### src/rtl/cpu_pkg.sv
// Shared pipeline-control types: stall FSM states, register address width
// and the forwarding-select encodings used by the EX-stage forwarding unit.
package cpu_pkg;

  localparam int REG_AW = 4;

  typedef enum logic [1:0] {
    RUN     = 2'd0,
    MC_WAIT = 2'd1,
    DRAIN   = 2'd2,
    HALTED  = 2'd3
  } stallState_t;

  localparam logic [1:0] FWD_MEM = 2'b00;
  localparam logic [1:0] FWD_WB  = 2'b01;
  localparam logic [1:0] FWD_RF  = 2'b11;

  // One ID source conflicts with the EX destination only when it is really read.
  function automatic logic srcHit(input logic rd, input logic [REG_AW-1:0] src,
                                  input logic [REG_AW-1:0] dst);
    return rd && (src == dst);
  endfunction

endpackage

### src/rtl/lu_detect.sv
// Load-use hazard detect: a load in EX whose destination is read by the ID
// instruction cannot be forwarded in time, so ID must wait one cycle.
module lu_detect #(
  parameter int REG_AW = cpu_pkg::REG_AW
) (
  input  logic [REG_AW-1:0] rdReg1,
  input  logic [REG_AW-1:0] rdReg2,
  input  logic              use1,
  input  logic              use2,
  input  logic [REG_AW-1:0] wrReg,
  input  logic              memRd,
  output logic              luHit
);
  import cpu_pkg::*;

  // Register 0 is not special-cased: a hit on r0 stalls like any other.
  assign luHit = memRd && (srcHit(use1, rdReg1, wrReg) || srcHit(use2, rdReg2, wrReg));

endmodule

### src/rtl/pipe_stall_ctrl.sv
// Pipeline stall/flush sequencer: load-use interlock, taken-branch flush,
// multi-cycle EX wait with timeout, and halt drain. Optional stall counter
// enabled by the STALL_PERF_EN macro.
//
// state   | meaning
// RUN     | normal issue; resolves branch/mc-start/load-use/halt by priority
// MC_WAIT | EX frozen waiting for mc_done, bounded by MC_MAX cycles
// DRAIN   | halt committed; letting EX/MEM/WB empty for DRAIN_CYC cycles
// HALTED  | core idle until resume
module pipe_stall_ctrl #(
  parameter int REG_AW    = cpu_pkg::REG_AW,
  parameter int MC_MAX    = 32,
  parameter int DRAIN_CYC = 3
) (
  input  logic              clk,
  input  logic              rst_n,
  input  logic [REG_AW-1:0] rdReg1_ID,
  input  logic [REG_AW-1:0] rdReg2_ID,
  input  logic              use1_ID,
  input  logic              use2_ID,
  input  logic [REG_AW-1:0] wrReg_EX,
  input  logic              memRd_EX,
  input  logic              branch_taken_EX,
  input  logic              mc_start_EX,
  input  logic              mc_done,
  input  logic              halt_ID,
  input  logic              resume,
  output logic              pc_we,
  output logic              ifid_we,
  output logic              ifid_flush,
  output logic              idex_bubble,
  output logic              ex_hold,
  output logic              halted,
  output logic              mc_timeout
`ifdef STALL_PERF_EN
  ,
  input  logic              perf_clr,
  output logic [15:0]       stall_cycles
`endif
);
  import cpu_pkg::*;

  localparam int CNT_MAX = (MC_MAX > DRAIN_CYC) ? MC_MAX : DRAIN_CYC;
  localparam int CNT_W   = $clog2(CNT_MAX + 1);
  localparam logic [CNT_W-1:0] MC_LAST    = CNT_W'(MC_MAX);
  localparam logic [CNT_W-1:0] DRAIN_LAST = CNT_W'(DRAIN_CYC - 1);
  localparam logic [CNT_W-1:0] CNT_ONE    = CNT_W'(1);

  stallState_t      stateQ, stateD;
  logic [CNT_W-1:0] cntQ, cntD;
  logic             timeoutQ, timeoutD;
  logic             luHit;

  lu_detect #(.REG_AW(REG_AW)) uLuDetect (
    .rdReg1 (rdReg1_ID),
    .rdReg2 (rdReg2_ID),
    .use1   (use1_ID),
    .use2   (use2_ID),
    .wrReg  (wrReg_EX),
    .memRd  (memRd_EX),
    .luHit  (luHit)
  );

  always_ff @(posedge clk) begin
    if (!rst_n) begin
      stateQ   <= RUN;
      cntQ     <= '0;
      timeoutQ <= 1'b0;
    end else begin
      stateQ   <= stateD;
      cntQ     <= cntD;
      timeoutQ <= timeoutD;
    end
  end

  always_comb begin
    stateD      = stateQ;
    cntD        = cntQ;
    timeoutD    = timeoutQ;
    pc_we       = 1'b0;
    ifid_we     = 1'b0;
    ifid_flush  = 1'b0;
    idex_bubble = 1'b0;
    ex_hold     = 1'b0;
    halted      = 1'b0;

    unique case (stateQ)
      RUN: begin
        // Branch squashes the younger load-use victim and any halt in ID.
        if (branch_taken_EX) begin
          pc_we       = 1'b1;
          ifid_flush  = 1'b1;
          idex_bubble = 1'b1;
        end else if (mc_start_EX) begin
          ex_hold = 1'b1;
          stateD  = MC_WAIT;
          cntD    = CNT_ONE;
        end else if (luHit) begin
          idex_bubble = 1'b1;
        end else if (halt_ID) begin
          ifid_flush = 1'b1;
          stateD     = DRAIN;
          cntD       = '0;
        end else begin
          pc_we   = 1'b1;
          ifid_we = 1'b1;
        end
      end

      MC_WAIT: begin
        if (mc_done) begin
          stateD = RUN;
        end else begin
          ex_hold = 1'b1;
          if (cntQ >= MC_LAST) begin
            timeoutD = 1'b1;
            stateD   = RUN;
          end else begin
            cntD = cntQ + CNT_ONE;
          end
        end
      end

      DRAIN: begin
        idex_bubble = 1'b1;
        if (cntQ >= DRAIN_LAST) begin
          stateD = HALTED;
        end else begin
          cntD = cntQ + CNT_ONE;
        end
      end

      HALTED: begin
        halted      = 1'b1;
        idex_bubble = 1'b1;
        if (resume) begin
          stateD = RUN;
        end
      end

      default: begin
        stateD = RUN;
      end
    endcase

    // While reset is held the pipe front end is frozen and flushed.
    if (!rst_n) begin
      pc_we       = 1'b0;
      ifid_we     = 1'b0;
      ifid_flush  = 1'b1;
      idex_bubble = 1'b1;
      ex_hold     = 1'b0;
      halted      = 1'b0;
    end
  end

  assign mc_timeout = timeoutQ;

`ifdef STALL_PERF_EN
  logic [15:0] stallQ;

  always_ff @(posedge clk) begin
    if (!rst_n || perf_clr) begin
      stallQ <= '0;
    end else if (!pc_we && (stateQ != HALTED) && (stallQ != 16'hFFFF)) begin
      stallQ <= stallQ + 16'd1;
    end
  end

  assign stall_cycles = stallQ;
`endif

endmodule

### config.mk
export PLATFORM = ihp-sg13g2
export DESIGN_NAME = pipe_stall_ctrl
export DESIGN_NICKNAME = d
export VERILOG_FILES = /design/src/rtl/cpu_pkg.sv /design/src/rtl/lu_detect.sv /design/src/rtl/pipe_stall_ctrl.sv
export SDC_FILE = /design/constraint.sdc
export NUM_CORES = 1
export LEC_CHECK = 0
export BUFFER_PORTS_ARGS = -buffer_cell sg13g2_buf_4
export CORE_AREA = 20 20 83 86
export DETAILED_ROUTE_END_ITERATION = 8
export DIE_AREA = 0 0 103 106
export MAX_ROUTING_LAYER = Metal4
export PLACE_DENSITY = 0.65
export SYNTH_ARGS = -nofsm -noshare
export SYNTH_HDL_FRONTEND = slang
export SYNTH_SLANG_ARGS = --single-unit
### constraint.sdc
create_clock -name clk -period 1.9 [get_ports clk]
set_input_delay 0.38 -clock clk [delete_from_list [all_inputs] [get_ports clk]]
set_output_delay 0.38 -clock clk [all_outputs]
set_load 0.02 [all_outputs]
======== Word-level counts from Yosys, hierarchy flattened ========
Cells that the tools add are included.
storage, ports and cells
  register bits after elaboration ......... 9
  bits in latches ......................... 0
  memory bits (writable) .................. 0
  ROM bits ................................ 0
  bits of input ports ..................... 22
  output and inout bits ................... 7
  word-level logic and storage cells ...... 75
  memories kept ........................... 0
operators by class
  add/sub/neg operators ................... 1
  $mul .................................... 0
  divide/modulo/power cells ............... 0
  order comparisons ....................... 2
  eq/ne operators ......................... 14
  shift-type cells ........................ 0
  muxes and demuxes ....................... 44
  bitwise operators ....................... 1
  reductions and logical operators ........ 10
operators by type and width
  cell                   count
  $mux W6                7
  $mux W1                25
  $pmux W6 S3            1
  $mux W2                8
  $ne A2 B2 Y1 const B   6
  $ne A3 B3 Y1 const B   3
  $eq A4 B4 Y1           2
  $pmux W2 S4            1
  $reduce_and A7 Y1      1
  $add A6 B1 Y6 const B  1
  $ge A6 B2 Y1 const B   1
  $ge A6 B6 Y1 const B   1
  $reduce_and A6 Y1      1
  $eq A2 B2 Y1 const B   2
  $pmux W1 S2            2
  $logic_and A1 B1 Y1    3
  $reduce_and A3 Y1      1
  $reduce_bool A3 Y1     1
  $eq A2 B1 Y1 const B   1
  $logic_not A2 Y1       1
  $reduce_or A2 Y1       1
  $logic_or A1 B1 Y1     1
  $not A1 Y1             1

======== Longest topological paths before layout ========
  depth after elaboration ................. 9
  depth in mapped cells ................... 6
  mapped depth without buffers ............ 5

======== By module ========
From an unflattened synthesis, not the netlist that was laid out.
second synthesis, totals
  cells, all modules ...................... 110
  area total of the unflattened synthesis .. 1426.0 um2
modules (own cells, without submodules)
  module           times used  cells an instance  area an instance (um2)  seq. area each (um2)
  pipe_stall_ctrl  1           97                 1262.7                  440.9
  lu_detect        1           13                 163.3                   0.0

======== Least setup slack after synthesis ========
No wires, ideal clock.
  kind .................................... input -> output
  start point ............................. input wrReg_EX[0]
  end point ............................... output ifid_we
  data arrival time ....................... 1005 ps
  data required time ...................... 1520 ps
  slack ................................... 515 ps
  stages on the path ...................... 5
  path buffers ............................ 0
  path through ............................ xor2_1 -> nor2_1 -> a22oi_1 -> nand2_1 -> nor3_1
on the way
  cells in the longest elaborated chain, start to end .. 9
  elaborated cells between the ends (all ways) .. 11
  those cells by class .................... eq/ne: 2; mux: 5; reduce/logical: 4
RTL lines
  element                  RTL line                text
  start, declared          pipe_stall_ctrl.sv:21   input logic [REG_AW-1:0] wrReg_EX,
  $eq A4 B4 Y1             cpu_pkg.sv:21           return rd && (src == dst);
  $logic_and A1 B1 Y1      cpu_pkg.sv:21
  $logic_or A1 B1 Y1 (*)   lu_detect.sv:17         assign luHit = memRd && (srcHit(use1, rdReg1, wrReg) || srcHit(use2, rdReg2, wrReg));
  $logic_and A1 B1 Y1 (*)  lu_detect.sv:17
  $mux W1 (*)              pipe_stall_ctrl.sv:98   end else if (luHit) begin
  $mux W1 (*)              pipe_stall_ctrl.sv:94   end else if (mc_start_EX) begin
  $mux W1 (*)              pipe_stall_ctrl.sv:90   if (branch_taken_EX) begin
  $mux W1 (*)              pipe_stall_ctrl.sv:87   unique case (stateQ)
  $mux W1 (*)              pipe_stall_ctrl.sv:147  if (!rst_n) begin
  end, declared            pipe_stall_ctrl.sv:29   output logic ifid_we,
Every way passes the cells marked *; elsewhere a longest branch is shown, timed or not.

======== Worst setup path after layout ========
  start point ............................. input rdReg2_ID[1]
  end point ............................... output idex_bubble
on the way
  cells in the longest elaborated chain, start to end .. 9
RTL lines
  element              RTL line                text
  start, declared      pipe_stall_ctrl.sv:18   input logic [REG_AW-1:0] rdReg2_ID,
  $eq A4 B4 Y1         cpu_pkg.sv:21
  $logic_and A1 B1 Y1  cpu_pkg.sv:21
  $logic_or A1 B1 Y1   lu_detect.sv:17
  $logic_and A1 B1 Y1  lu_detect.sv:17
  $mux W1              pipe_stall_ctrl.sv:98
  $mux W1              pipe_stall_ctrl.sv:94
  $mux W1              pipe_stall_ctrl.sv:90
  $pmux W1 S2          pipe_stall_ctrl.sv:87
  $mux W1              pipe_stall_ctrl.sv:147
  end, declared        pipe_stall_ctrl.sv:31   output logic idex_bubble,
Every way passes these cells.

==> out/summary.txt <==
OUTCOME
------------------------------------------------------------------------------------------------------
Result of the run                                                                         complete, no violations

CELLS AND AREA
------------------------------------------------------------------------------------------------------
Leading cell types in the layout, fill and taps excluded                                  buf_4, nand2_1, o21ai_1, dfrbpq_1, tiehi
Area used by multi-input combinational logic                                               950.7 sq um
Area taken by flip-flops and latches                                                       440.9 sq um
Area growth from synthesis to layout                                                            33.21%
Most frequent standard cell in the layout excluding fill and tap cells                           buf_4
Number of inserted filler cells in the final layout                                                239
Number of nets at the end of the flow                                                              172
Final core occ                                                                                  51.30%
Fraction of final layout cells with drive strength greater than 1                               27.52%
Number of antenna repair diodes                                                                      0
Non-filler instance count after layout                                                             149
Final Instance Area                                                                         1936 sq um

TIMING
------------------------------------------------------------------------------------------------------
Number of max-slew violations in the final report                                                    0
Post-route setup TNS                                                                              0 ns
Number of setup violations in the final report                                                       0
Fin crit period                                                                               1.600 ns
Fmax achieved                                                                               0.6250 GHz
Minimum hold slack                                                                           0.3587 ns
Pin slew with the least headroom to its limit                                                0.2129 ns
Slack of the critical path                                                                   0.2999 ns
Setup repair after global routing missed its margin                                                 no
Max-fanout violation count                                                                           0
Hold Vio Cnt, Final                                                                                  0
Tightest slew margin relative to the limit                                                      91.51%
Share of the clock period used by the worst path                                                84.21%
Max Clock Skew                                                                            0.0006996 ns

CRITICAL PATH
------------------------------------------------------------------------------------------------------
Capture point of the worst path                                                            idex_bubble
Startpoint of the most critical register-to-register path                                    stateQ[0]
Critical path startpoint                                                                  rdReg2_ID[1]
Capture point of the worst reg-to-reg path                                                     cntQ[2]
WP data required                                                                               1.52 ns
Worst-case register-to-register setup slack                                                    0.77 ns
Worst path arrival time                                                                        1.22 ns
Type of element capturing the critical path                                                 output pin
Kind of launch point of the worst setup path                                                 input pin
Worst reg2reg path depth                                                                             5
Category of the critical setup timing path                                                input pin to output pin
Maximum fanout along the worst path                                                                  3

PWR
------------------------------------------------------------------------------------------------------
Max IR drop VDD                                                                                4507 uV
P per Cell Area                                                                           241.6 nW/um^2
Leak Pwr                                                                                      122.5 nW
Total Power                                                                                  0.4678 mW

GLOBAL ROUTING
------------------------------------------------------------------------------------------------------
Overall track demand over capacity in global routing                                            6.132%
Number of antenna violations at the first check in global routing                                    0
Global-route wire length before repair                                                        5.335 mm
Pin count of the biggest net entering global routing                                                 9
Total congestion overflow after global routing                                                       0
Vias in the first global route                                                                     879

CLOCKING
------------------------------------------------------------------------------------------------------
Number of instances resized during post-cts repair                                                   0
Number of buffers inserted by hold repair at cts                                                     0
Number of buffers added by the clock tree synthesis step                                             3
Post CTS Setup Buffer Count                                                                          0
Clock insertion delay at the later pin of the skew report                                      0.15 ns
Clock tree sinks                                                                                     9
CTS tree                                                                                          done
Clock transition at the register clock pins on the worst setup and hold paths after CTS        0.06 ns
Root buffer cell                                                                                 buf_2
Maximum number of buffers from clock root to sink                                                    2
Deepest level of the CTS H-tree                                                                      1

RUN
------------------------------------------------------------------------------------------------------
Count of max-cap constraint violations                                                               0

DETAILED ROUTING
------------------------------------------------------------------------------------------------------
Total number of vias                                                                               808
Vias per cell                                                                                    5.423
Wire length after detailed routing                                                            3.198 mm
Average routed wire per standard cell                                                     21.46 microns
Drt drc                                                                                              0
Number of nets with antenna violations after detailed routing                                        0
Number of DRC markers after the initial detailed-route iteration                                    54
Drt first pass iters                                                                                 4

PLACED DESIGN
------------------------------------------------------------------------------------------------------
Placed instance count                                                                              145
Cell Area, Placed                                                                           1903 sq um
Number of buffers inserted by port buffering                                                        28
Total half-perimeter wirelength after legalization and detailed placement                     2.770 mm
Worst slack, placed                                                                          0.3146 ns
Final RePlAce weighted congestion                                                               0.7287

SYNTH
------------------------------------------------------------------------------------------------------
Syn_area_per_cell                                                                          13.21 sq um
Sequential cell area fraction in the yosys report                                               30.34%
Number of warnings issued by yosys                                                                   1
Distinct cell type count of the synthesized netlist                                                 27
Number of storage elements in the synthesis netlist                                                  9
Post-synthesis cell area                                                                    1453 sq um
Number of instances in the synthesized netlist                                                     110

DIE
------------------------------------------------------------------------------------------------------
Die footprint                                                                              10920 sq um
Effective utilization at floorplan                                                              38.51%
Area inside the core boundary                                                               3774 sq um
Die span in y                                                                              106 microns
Number of primary I/O pins                                                                          29
Inserted tap cell count                                                                              0
Die span in x                                                                              103 microns
Total number of placement rows                                                                      16

WORST HOLD PATH
------------------------------------------------------------------------------------------------------
Path class of the lowest-slack min-delay path                                             register to register

-- worst max-delay path: stages --
cell     delay (ns)
buf_4          0.06
xor2_1         0.10
nor3_1         0.16
a22oi_1        0.14
o21ai_1        0.14
a21o_1         0.14
buf_4          0.10
-- how the worst min path moves through the flow --
stage	start	end	slack, ns	depth (start not counted)
CTS	cntQ[4]	cntQ[4]	0.35	2
detailed placement	cntQ[4]	cntQ[4]	0.34	2
global route	cntQ[4]	cntQ[4]	0.37	2
global placement	cntQ[4]	cntQ[4]	0.34	2
finish	cntQ[4]	cntQ[4]	0.36	2
floorplan	cntQ[4]	cntQ[4]	0.31	2
-- flip-flops by register name, indices dropped and copies added (netlist names) --
| register | count |
|---|---|
| cntQ | 6 |
| mc_timeout | 1 |
| stateQ | 2 |
-- final cells by class --
class / count / share of cell area, %
tie: 9 / 3.374
inverter: 6 / 1.687
sequential: 9 / 22.77
multi-input combinational: 92 / 49.11
timing repair buffer: 29 / 21.37
clock inverter: 1 / 0.2812
clock buffer: 3 / 1.406
-- kinds of logic (layout without fill, tap and decap cells) --
kind of cell              count (synthesis)  after routing  share of synthesized area (%)
and+or+nand+nor                          57             57                          38.83
AOI/OAI and AO/OA                        27             27                          18.59
DFF                                       9              9                          30.34
xor gates and xnor gates                  8              8                          7.991
buffers and inverters                     8             39                          3.746
other                                     1              9                         0.4994
-- where the power goes --
group / total, mW / switching, mW / internal (mW)
Clock: 0.0751 / 0.0420 / 0.0330
Combinational: 0.121 / 0.0618 / 0.0591
Sequential: 0.272 / 0.00713 / 0.265
-- synth_stat cells (all sizes together) --
cell type	number	share of area (%)
nand2b	3	1.9
nand4	1	0.75
nor4	4	5.2
nand3b	1	0.87
buf	2	1.5
xor2	8	8.0
o21ai	11	6.9
inv	6	2.2
and4	1	1.0
dfrbpq	9	30
nand3	6	3.7
nor3	10	8.2
nor2b	1	0.62
nor2	8	4.2
or2	3	1.9
a21o	4	3.7
a21oi	8	5.0
tiehi	1	0.50
a22oi	4	3.0
nand2	14	7.0
and2	4	2.5
and3	1	0.87
-- layer usage --
| layer | global-route usage [%] | wire length, microns | vias to the layer above |
|---|---|---|---|
| Metal5 | - | 0 | - |
| Metal1 | - | - | 461 |
| Metal2 | 11.03 | 1708 | 345 |
| Metal3 | 7.011 | 1482 | 2 |
| Metal4 | 0 | 7 | 0 |
Note: power is estimated with default switching activity, not from simulation.
